**config.mk**
```make
export PLATFORM = asap7
export DESIGN_NAME = mio_arbiter
export DESIGN_NICKNAME = d
export VERILOG_FILES = /design/src/rtl/mio_arbiter.sv
export SDC_FILE = /design/constraint.sdc
export NUM_CORES = 1
export LEC_CHECK = 0
export BUFFER_PORTS_ARGS = -buffer_cell BUFx2_ASAP7_75t_R
export CORE_AREA = 1 1 17.4 17.6
export CORNER = TC
export DETAILED_ROUTE_END_ITERATION = 8
export DIE_AREA = 0 0 18.4 18.6
export PLACE_DENSITY = 0.68
export SYNTH_ARGS = -nofsm -noshare
export SYNTH_HDL_FRONTEND = slang
export SYNTH_SLANG_ARGS = --single-unit
```
**constraint.sdc**
```tcl
# times in ps, capacitances in fF
create_clock -name clk -period 245 [get_ports clk]
set_clock_uncertainty 10 [all_clocks]
set_input_delay 49 -clock clk [delete_from_list [all_inputs] [get_ports clk]]
set_output_delay 49 -clock clk [all_outputs]
set_load 2 [all_outputs]
```
**src/rtl/mio_arbiter.sv**
```systemverilog
// mio_arbiter
//   Two-port arbiter (CPU controller, DMA requester) for the single shared
//   memory/IO bus. A granted request becomes one bus access of
//   WAIT_CYCLES+1 cycles. A one-cycle completion pulse follows on the
//   owner's side: MIO_ready for the CPU, dma_ack for the DMA.
//
// Parameters
//   WAIT_CYCLES  extra bus cycles before mem_rdata is valid (0..15)
//
// Configuration macro
//   MIO_ARB_RR_EN  defined: round-robin on simultaneous requests.
//                  undefined: fixed priority, the CPU wins ties.
//
// Ports
//   clk, reset                     clock, synchronous active-high reset
//   cpu_req/we/addr/wdata          CPU request (level, held until MIO_ready)
//   cpu_rdata, MIO_ready           CPU read data (registered), completion pulse
//   dma_req/we/addr/wdata          DMA request (level, held until dma_ack)
//   dma_rdata, dma_ack             DMA read data (registered), completion pulse
//   mem_en, mem_we                 bus access active, bus write strobe
//   mem_addr, mem_wdata            bus address / write data (held between accesses)
//   mem_rdata                      bus read data
module mio_arbiter #(
    parameter int unsigned WAIT_CYCLES = 2
) (
    input  logic        clk,
    input  logic        reset,
    input  logic        cpu_req,
    input  logic        cpu_we,
    input  logic [31:0] cpu_addr,
    input  logic [31:0] cpu_wdata,
    output logic [31:0] cpu_rdata,
    output logic        MIO_ready,
    input  logic        dma_req,
    input  logic        dma_we,
    input  logic [31:0] dma_addr,
    input  logic [31:0] dma_wdata,
    output logic [31:0] dma_rdata,
    output logic        dma_ack,
    output logic        mem_en,
    output logic        mem_we,
    output logic [31:0] mem_addr,
    output logic [31:0] mem_wdata,
    input  logic [31:0] mem_rdata
);

    typedef enum logic [1:0] {S_IDLE, S_ACCESS, S_DONE} state_t;
    typedef enum logic {OWN_CPU = 1'b0, OWN_DMA = 1'b1} owner_t;

    localparam logic [3:0] WAIT_LOAD = 4'(WAIT_CYCLES);

    state_t     state, state_nxt;
    owner_t     owner, last_owner, grant;
    logic [3:0] wait_cnt;
    logic       bus_we;
    logic       any_req;

    assign any_req = cpu_req | dma_req;

    // Grant decision, only consumed in IDLE.
    // NOTE: every signal assigned in always_comb gets a default first, so no
    // path leaves it unassigned and no latch is inferred.
    always_comb begin
        grant = OWN_CPU;
`ifdef MIO_ARB_RR_EN
        // On a tie, the port that did not own the previous access wins.
        if (cpu_req && dma_req)
            grant = (last_owner == OWN_CPU) ? OWN_DMA : OWN_CPU;
        else if (dma_req)
            grant = OWN_DMA;
`else
        if (!cpu_req && dma_req)
            grant = OWN_DMA;
`endif
    end

    // Next state and bus/handshake outputs, decoded from the current state.
    always_comb begin
        state_nxt = state;
        mem_en    = 1'b0;
        mem_we    = 1'b0;
        MIO_ready = 1'b0;
        dma_ack   = 1'b0;
        case (state)
            S_IDLE: begin
                if (any_req)
                    state_nxt = S_ACCESS;
            end
            S_ACCESS: begin
                mem_en = 1'b1;
                mem_we = bus_we;
                if (wait_cnt == 4'd0)
                    state_nxt = S_DONE;
            end
            S_DONE: begin
                MIO_ready = (owner == OWN_CPU);
                dma_ack   = (owner == OWN_DMA);
                state_nxt = S_IDLE;
            end
            default: state_nxt = S_IDLE;
        endcase
    end

    // NOTE: sequential state uses non-blocking assignments so every register
    // samples the pre-edge values, independent of statement order.
    always_ff @(posedge clk) begin
        if (reset) begin
            state      <= S_IDLE;
            owner      <= OWN_CPU;
            last_owner <= OWN_DMA;
            wait_cnt   <= 4'd0;
            bus_we     <= 1'b0;
            mem_addr   <= 32'd0;
            mem_wdata  <= 32'd0;
            cpu_rdata  <= 32'd0;
            dma_rdata  <= 32'd0;
        end else begin
            state <= state_nxt;
            case (state)
                S_IDLE: begin
                    if (any_req) begin
                        owner    <= grant;
                        wait_cnt <= WAIT_LOAD;
                        if (grant == OWN_DMA) begin
                            bus_we    <= dma_we;
                            mem_addr  <= dma_addr;
                            mem_wdata <= dma_wdata;
                        end else begin
                            bus_we    <= cpu_we;
                            mem_addr  <= cpu_addr;
                            mem_wdata <= cpu_wdata;
                        end
                    end
                end
                S_ACCESS: begin
                    if (wait_cnt != 4'd0) begin
                        wait_cnt <= wait_cnt - 4'd1;
                    end else begin
                        // Final access cycle: read data is valid now.
                        if (!bus_we) begin
                            if (owner == OWN_CPU)
                                cpu_rdata <= mem_rdata;
                            else
                                dma_rdata <= mem_rdata;
                        end
                        last_owner <= owner;
                    end
                end
                default: ;
            endcase
        end
    end

endmodule

```
# Word-level counts from Yosys, hierarchy flattened
# Cells that the tools add are included.
[classes]
n_addsub = 1
eq_ne = 5
muxes = 14
bitwise = 4
reduce_logical = 11
[op_table]
columns = ["cell", "n"]
rows = [
  ["$mux 32", 2],
  ["$mux 4", 2],
  ["$pmux 4 s2", 1],
  ["$reduce_and 4->1", 2],
  ["$mux 1", 6],
  ["$ne 2x2->1 const B", 3],
  ["$logic_not 4->1", 1],
  ["$mux 2", 2],
  ["$pmux 2 s2", 1],
  ["$reduce_and 2->1", 2],
  ["$reduce_bool 4->1", 1],
  ["$sub 4x1->4 const B", 1],
  ["$not 1->1", 3],
  ["$reduce_and 3->1", 1],
  ["$eq 2x1->1 const B", 1],
  ["$eq 2x2->1 const B", 1],
  ["$logic_not 2->1", 1],
  ["$reduce_bool 2->1", 1],
  ["$logic_and 1x1->1", 1],
  ["$logic_not 1->1", 1],
  ["$or 1x1->1", 1],
]
[totals]
register_bits = 136
input_bits = 166
output_inout_bits = 132
elab_cells = 43

# Longest topological paths before layout
# Gate-level depths: netlist of run 1.
[depth]
word_depth = 4
depth_mapped = 6
mapped_depth_nobuf = 4

# Least setup slack after synthesis of run 1
# OpenSTA, ideal clock, no wires.
[synth_timing]
path_type = "register to register"
from = "reg wait_cnt[1]"
to = "reg dma_rdata[0]"
setup_ps = 20.1
arrival_time_ps = 243.6
required_ps = 214.9
path_slack_ps = -28.7
stages_incl_launch_ff = 6
path_buffers = 1
period_less_slack_ps = 273.7
cell_sequence = "DFFHQNx1 > AND3x1 > AND5x2 > AND2x2 > BUFx3 > OA211x2"
[synth_between]
elab_chain_len = 3
[synth_rtl]
columns = ["element", "line", "text"]
rows = [
  ["start, declared", "54", "logic [3:0] wait_cnt;"],
  ["start signal, assigned", "137", "wait_cnt <= wait_cnt - 4'd1;"],
  ["$reduce_bool 4->1", "136", "if (wait_cnt != 4'd0) begin"],
  ["$not 1->1 (no source line)", "--", ""],
  ["$reduce_and 4->1 (no source line)", "--", ""],
  ["end signal, assigned", "144", "dma_rdata <= mem_rdata;"],
  ["end, declared", "38", "output logic [31:0] dma_rdata,"],
]
# No other way between the ends.
# A chain may end at the register's enable or synchronous reset.

# Worst setup path after layout of run 1
[layout_timing]
from = "reg state[0]"
to = "reg dma_rdata[14]"
[layout_between]
elab_chain_len = 2
[layout_rtl]
columns = ["element", "line", "text"]
rows = [
  ["start, declared", "52", "state_t state, state_nxt;"],
  ["start signal, assigned", "118", "state <= state_nxt;"],
  ["$eq 2x1->1", "119", "case (state)"],
  ["$reduce_and 4->1 (no source line)", "--", ""],
]
# No other way between the ends.

==> results of run 1 <==
[power by group through the flow]
stage	Sequential [µW]	Combinational, µW	Clock, µW
finish	792	679	836
global route	794	709	863
CTS	793	625	843
global placement	815	552	0
floorplan	813	385	0
detailed placement	815	553	0
[kinds of logic after synthesis]
group           synth area share
flops                      0.428
buf+inv                    0.124
xor+xnor                 0.00173
compound gates             0.325
simple gates               0.122
[state kept, by name, indices dropped and copies added, names as in the netlist]
register / count
state: 2
dma_rdata: 32
wait_cnt: 4
bus_we: 1
cpu_rdata: 32
mem_addr: 32
owner: 1
mem_wdata: 32
[worst max path at each step]
stage                start       endpoint  slack [ps]
2_1_floorplan  wait_cnt[1]  dma_rdata[11]         -12
3_3_place_gp   wait_cnt[0]  dma_rdata[30]         -14
3_5_place_dp   wait_cnt[0]  dma_rdata[16]         -17
4_1_cts           state[1]      MIO_ready         -42
5_1_grt           state[0]      MIO_ready         -49
6_report          state[0]  dma_rdata[14]         -40
[area by class of cell]
type                       instances  area share
clock buffer                      25      0.0436
clock inverter                     6     0.00621
inverter                         136      0.0433
multi-input combinational        423       0.304
sequential                       136       0.286
tap                              122      0.0257
timing repair buffer             481       0.291
[metrics by stage]
stage | util | setup slack [ps] | area (µm²) | hold WS, ps
4_1_cts | 0.500 | -42.1 | 135 | 0.738
2_1_floorplan | - | -12.3 | 93.0 | 31.6
3_3_place_gp | 0.435 | -14.2 | 117 | 65.6
6_report | 0.514 | -40.3 | 139 | 2.39
3_5_place_dp | 0.435 | -16.7 | 117 | 65.2
5_1_grt | 0.514 | -49.4 | 139 | 0.0720
[critical path: stages (launching register included)]
cell      delay (ps)
DFFHQNx1          55
BUFx3             26
BUFx3             19
OR5x2             57
BUFx6f            27
BUFx12f           18
OR3x1             28
OA211x2           35
[synth_stat cells]
library cell / n / area share
AND2x2: 4 / 0.0038
AND3x1: 70 / 0.066
AND4x1: 2 / 0.0022
AND4x2: 2 / 0.0025
AND5x2: 1 / 0.0031
AO21x1: 97 / 0.092
AO221x1: 1 / 0.0016
AOI21x1: 1 / 0.0013
AOI221x1: 1 / 0.0022
BUFx2: 53 / 0.042
BUFx3: 13 / 0.012
BUFx6f: 4 / 0.0063
DFFHQNx1: 136 / 0.43
INVx1: 136 / 0.064
NAND2x1: 4 / 0.0038
NAND3x2: 1 / 0.0031
NOR2x1: 1 / 0.00094
OA211x2: 63 / 0.079
OA21x2: 133 / 0.15
OAI21x1: 2 / 0.0025
OR3x1: 34 / 0.032
OR4x2: 2 / 0.0025
OR5x2: 1 / 0.0014
XOR2x2: 1 / 0.0017
[what timing repair did]
| action | CTS | global route |
|---|---|---|
| hold endpoints to repair | 98 | 2 |
| gates cloned | 10 | 13 |
| setup buffers | 18 | 11 |
| endpoints found under the setup margin | 68 | 135 |
| pin swaps | 28 | 17 |
| gates resized for setup | 38 | 37 |
| hold buffers | 95 | 2 |
[metal layers]
metal  global-route usage  up-vias  part of all wire
M1                      -     3448                 -
M2                  0.208     4463              0.39
M3                  0.162      617              0.44
M4                 0.0546      147              0.13
M5                 0.0298        2             0.042
M6                      0        0                 0
M7                      0        -                 0
==> qor.txt, run 1 <==
Syn Nets = 929
Slew HR = 0.634
M2 wire length = 1080 µm
Multi-input gate area = 42.1 µm²
violated checks = negative setup slack
Hold Crit Start = cpu_we
Hold Path Sink = bus_we
Die Area = 342 µm²
Max Slew Vio Count = 0
Routed Antenna Nets = 0
total number of vias = 8,677
HP Class = input pin to register
Clk Tree Root Cell = BUFx4
hold path depth = 3
Cell variety after synth = 24
most common cell after layout, fill and taps aside = BUFx2
FF+latch area = 39.7 µm²
maximum vdd drop = 6.33 mV
CTS H-tree depth = 4
# diodes = 0
Synth Instances = 763
Pleak = 0.140 µW
sw frac = 0.265
Clock Sinks = 136
most frequent cells in the layout = BUFx2, OA21x2, DFFHQNx1
die height = 18.6 µm
Power Density = 16,600 nW/µm²
vias in the first global route = 8,093
Fin Setup TNS = -2715 ps
Clock power frac = 0.362
vias per inst = 6.53
P_int = 1690 µW
final WL = 2750 µm
Seq/Total Area, Yosys = 0.428
f_max = 3500 MHz
Die W = 18.4 µm
global-route wire length before repair = 4100 µm
non-filler instance count after layout = 1,329
nets@finish = 1,361
initial DRC count = 217
M3 wire len = 1200 µm
Yosys warning count = 1
power after layout = 2310 µW
detailed placer's ending HPWL = 1840 µm
Avg WL per Cell = 2.07 µm
clock buffer depth = 2
Setup WS post-layout = -40.3 ps
DR pass1 iterations = 4
Synth Cell Area = 92.7 µm²
detailed-route DRC error count = 0
critical path required time = 311 ps
clock tree from TritonCTS = built
Avg Cell Area, Syn = 0.122 µm²
period utilization = 1.16
Synth Register Bits = 136
GPL Wtd Cong = 0.575
initial core utilization = 0.344
placed insts = 1,150
Gate power share = 0.294
CP startpoint kind = register
Buffers on Ports = 297
worst-margin pin slew = 117 ps
sequential fraction of design power = 0.343
Num CTS Buffers = 17
Reg clk slew, reported paths = 15 ps
P&R area growth vs syn = 49.5%
Fin. Hold Viols = 0
# IOs = 298
WL M4 = 351 µm
layout cell share with drive strength beyond 1 = 0.603
total gr overflow = 0
RSZ-0062 raised after global routing = yes
post-route minimum period = 285 ps
pin count of the biggest net entering global routing = 66
core area = 269 µm²
Crit path arrival time = 351 ps
critical path peak fanout = 6
Total Routing Usage GR = 0.0917
Switch Pwr = 612 µW
Critical R2R Capture = dma_rdata[14]
RR Startpoint = state[0]
Skew-Pair Late Insertion Delay = 83 ps
maxcap violations = 0
r2r setup slk = -40 ps
Crit Path Class = register to register
Reg2Reg Depth = 7
run status = finished, violations left
CP endpoint kind = register
Fill cells = 1,335
Final setup viols = 135
Site Rows = 61
Power figures use the tool's default switching activity.
==> run 2, diff against run 1 <==
--- a/config.mk
+++ b/config.mk
@@ -11,6 +11,7 @@
 export DETAILED_ROUTE_END_ITERATION = 8
 export DIE_AREA = 0 0 18.4 18.6
 export PLACE_DENSITY = 0.68
+export SKIP_LAST_GASP = 1
 export SYNTH_ARGS = -nofsm -noshare
 export SYNTH_HDL_FRONTEND = slang
 export SYNTH_SLANG_ARGS = --single-unit
==> qor.txt, run 2 (same netlist as run 1, synthesis figures left out) <==
run status = finished, violations left
violated checks = negative setup slack
# diodes = 0
Clk Tree Root Cell = BUFx4
Site Rows = 61
Power Density = 16,600 nW/µm²
WL M4 = 353 µm
Final Util = 0.514
core area = 269 µm²
detailed-route DRC error count = 0
Routed Antenna Nets = 0
CP endpoint kind = output port
M3 usage = 0.162
critical path's largest stage delay = 63 ps
P&R area growth vs syn = 49.5%
RSZ-0062 raised after global routing = yes
crit-path cells = INVx2 > BUFx6f > AND3x1 > BUFx3
Total Routing Usage GR = 0.0917
GPL Wtd Cong = 0.575
post-route minimum period = 286 ps
initial DRC count = 239
Fill cells = 1,335
M3 wire len = 1210 µm
f_max = 3500 MHz
vias in the first global route = 8,100
layout cell share with drive strength beyond 1 = 0.603
vias per inst = 6.50
Crit path arrival time = 227 ps
pin count of the biggest net entering global routing = 66
Reg clk slew, reported paths = 16 ps
critical path required time = 186 ps
initial core utilization = 0.344
Die Area = 342 µm²
worst-margin pin slew = 118 ps
GR peak layer = M2
Skew-Pair Late Insertion Delay = 83 ps
most common cell after layout, fill and taps aside = BUFx2
DR pass1 iterations = 3
Fin Setup TNS = -2780 ps
CP top delay family = flip-flops
critical path peak fanout = 3
CP startpoint kind = register
clock buffer depth = 2
DP Area = 117 µm²
GR Layer Usage M2 = 0.208
nets@finish = 1,362
Clock Sinks = 136
CTS H-tree depth = 4
Slew HR = 0.631
HP Class = input pin to register
Crit Path Class = register to output port
global-route wire length before repair = 4100 µm
Fin. Hold Viols = 0
die height = 18.6 µm
Avg WL per Cell = 2.07 µm
period utilization = 1.17
maximum vdd drop = 6.33 mV
clock tree from TritonCTS = built
most frequent cells in the layout = BUFx2, OA21x2, DFFHQNx1
Final setup viols = 136
Die W = 18.4 µm
detailed placer's ending HPWL = 1840 µm
Num CTS Buffers = 17
final WL = 2760 µm
M2 wire length = 1070 µm
Pleak = 0.140 µW
M4 Track Usage GR = 0.0545
maxcap violations = 0
design area = 139 µm²
total gr overflow = 0
total number of vias = 8,651
Max Slew Vio Count = 0
# IOs = 298
Setup WS post-layout = -40.8 ps
Buffers on Ports = 297
CP max-delay cell = DFFHQNx1
Buf/Inv on CP = 3
==> run 2: metal layers <==
layer  up-vias  share of wire
M5           0          0.042
M4         146           0.13
M1        3450              -
M3         600           0.44
M7           -              0
M2        4455           0.39
M6           0              0
==> run 2: path summary, 6_finish.rpt <==
kind | startpoint | endpoint | slack, ps | cells after the start
worst max-delay path | state[1] | MIO_ready | -41 | 4
worst min-delay path | cpu_we | bus_we | 3 | 3
worst max register to register | state[0] | dma_rdata[14] | -40 | 7
worst min register to register | dma_rdata[7] | dma_rdata[7] | 66 | 2
==> run 2: final cells by class <==
class,instances,area (µm²),share of cell area
Sequential cell,136,39.7,0.286
Tap cell,122,3.56,0.0257
Clock buffer,25,6.04,0.0435
Clock inverter,6,0.860,0.00621
Timing Repair Buffer,482,40.3,0.291
Inverter,136,6.01,0.0433
Multi-Input combinational cell,423,42.1,0.304
==> run 2: worst min-delay path, cell delays in order <==
cell and delay, ps:
BUFx2 15, AO21x1 22, OA21x2 23
==> run 2: where the power goes <==
group	internal, µW	leakage (µW)	total, µW	switching (µW)
Clock	542	0.0101	837	295
Sequential	770	0.0306	792	21.6
Combinational	381	0.0992	679	297
Total	1690	0.140	2310	614
==> run 2: repair_timing <==
action                                  in CTS  in global routing
hold buffers                                95                  2
pin swaps                                   17                 16
endpoints found under the setup margin      68                135
resized for setup                           36                 39
endpoints found under the hold margin       98                  2
cloned                                      10                 13
setup buffers                               18                 12
==> run 2: metrics by stage <==
stage                     hold slack (ps)  instances  setup WS (ps)  power [µW]
after detailed placement             65.2       1150          -16.7        1370
after global routing               0.0720       1330          -49.4        2370
after global placement               65.6       1150          -14.2        1370
final                                3.16       1330          -40.8        2310
after CTS                           0.738       1304          -42.4        2260
after floorplan                      31.6        763          -12.3        1200
==> run 3, diff against run 2 <==
--- a/config.mk
+++ b/config.mk
@@ -10,7 +10,9 @@
 export CORNER = TC
 export DETAILED_ROUTE_END_ITERATION = 8
 export DIE_AREA = 0 0 18.4 18.6
+export MAX_ROUTING_LAYER = M5
 export PLACE_DENSITY = 0.68
+export RECOVER_POWER = 50
 export SKIP_LAST_GASP = 1
 export SYNTH_ARGS = -nofsm -noshare
 export SYNTH_HDL_FRONTEND = slang
==> qor.txt, run 3 (same netlist as run 1, synthesis figures left out) <==
worst-margin pin slew = 109 ps
post-route minimum period = 289 ps
GR Layer Usage M2 = 0.214
Max Slew Vio Count = 0
crit-path cells = BUFx3 > BUFx6f > AND3x1 > BUFx3
Routed Antenna Nets = 0
DR pass1 iterations = 4
GPL Wtd Cong = 0.621
M4 Track Usage GR = 0.0512
violated checks = negative setup slack
Fill cells = 1,320
Avg WL per Cell = 2.10 µm
detailed placer's ending HPWL = 1830 µm
die height = 18.6 µm
core area = 269 µm²
layout cell share with drive strength beyond 1 = 0.613
Crit Path Class = register to output port
sw frac = 0.264
vias per inst = 6.54
maximum vdd drop = 8.07 mV
hold slack = 4.46 ps
Num CTS Buffers = 17
placed insts = 1,148
Switch Pwr = 619 µW
RSZ-0062 raised after global routing = yes
global-route wire length before repair = 4150 µm
critical path peak fanout = 3
# IOs = 298
initial DRC count = 137
CP endpoint kind = output port
total gr overflow = 0
DP Area = 117 µm²
most common cell after layout, fill and taps aside = BUFx2
Final Util = 0.523
CP max-delay cell = DFFHQNx1
total number of vias = 8,874
Clk Tree Root Cell = BUFx4
Setup WS post-layout = -43.9 ps
Reg clk slew, reported paths = 15 ps
Skew-Pair Late Insertion Delay = 87 ps
maxcap violations = 0
period utilization = 1.18
Slew HR = 0.659
clock tree from TritonCTS = built
design area = 141 µm²
Final setup viols = 136
sequential fraction of design power = 0.338
initial core utilization = 0.344
non-filler instance count after layout = 1,356
Site Rows = 61
# diodes = 0
f_max = 3460 MHz
crit-path most repeated cell = BUFx3
run status = finished, violations left
CP startpoint kind = register
nets@finish = 1,387
P&R area growth vs syn = 52.1%
Gate power share = 0.297
Fin. Hold Viols = 0
final WL = 2850 µm
critical path required time = 186 ps
GR peak layer = M2
pin count of the biggest net entering global routing = 66
M3 usage = 0.168
critical path's largest stage delay = 60 ps
Total Routing Usage GR = 0.122
P_int = 1720 µW
vias in the first global route = 8,235
Fin Setup TNS = -3007 ps
HP Class = input pin to register
Buffers on Ports = 297
Buf/Inv on CP = 3
clock buffer depth = 2
Clock power frac = 0.365
Clock Sinks = 136
CTS H-tree depth = 4
most frequent cells in the layout = BUFx2, DFFHQNx1, OA21x2
Die Area = 342 µm²
Power Density = 16,600 nW/µm²
Die W = 18.4 µm
Pleak = 0.143 µW
detailed-route DRC error count = 0
CP top delay family = buffers and inverters
Crit path arrival time = 230 ps
## run 3: cell types whose count changed in the layout (fill, tap and decap cells not counted), moves of 2 or more
cell     delta
BUFx2      +24
AND2x4      +2
BUFx16f     +2
BUFx3       +2
BUFx4f      -2
## run 3: final cells by class
type	count	area (µm²)	share of cell area
clock buffer	26	6.24	0.0442
clock inverter	6	0.627	0.00444
inverter	136	6.02	0.0427
multi-input combinational	425	42.5	0.302
sequential	136	39.7	0.281
tap	122	3.56	0.0252
timing repair buffer	505	42.4	0.301
## run 3: power by group through the flow
stage / logic [µW] / registers (µW) / clock network [µW]
2_1_floorplan: 385 / 813 / 0
3_3_place_gp: 556 / 815 / 0
3_5_place_dp: 557 / 815 / 0
4_1_cts: 627 / 792 / 862
5_1_grt: 725 / 793 / 883
6_report: 694 / 792 / 854
## run 3: worst register-to-register path, stage by stage, from the launching register on
cell      delay [ps]
DFFHQNx2          62
BUFx6f            21
NAND3x2            8
OR5x2             68
BUFx6f            28
BUFx12f           19
OR3x1             29
OA211x2           36
## run 3: worst paths after layout
path / startpoint / endpoint / slack [ps] / cells after the start
max: state[0] / MIO_ready / -44 / 4
min: mem_rdata[15] / cpu_rdata[15] / 4 / 3
max reg2reg: wait_cnt[1] / dma_rdata[10] / -42 / 7
min reg2reg: dma_rdata[13] / dma_rdata[13] / 66 / 2
## run 3: per-stage QoR
stage / worst slack (ps) / power, µW
floorplan: -12.3 / 1200
global placement: -14.7 / 1370
detailed placement: -17.0 / 1370
CTS: -44.0 / 2280
global route: -53.5 / 2400
finish: -43.9 / 2340
## run 3: metal layers
| metal | vias up | wire length, µm |
|---|---|---|
| M7 | - | 0 |
| M6 | 0 | 0 |
| M5 | 0 | 128 |
| M4 | 142 | 367 |
| M3 | 657 | 1250 |
| M2 | 4571 | 1100 |
| M1 | 3504 | - |
## run 3: repair_timing
item	4_1_cts	5_1_grt
setup buffers	20	16
hold buffers	97	23
resized for setup	31	34
endpoints found under the hold margin	100	23
pin swaps	36	34
cloned	10	12
endpoints found under the setup margin	68	135
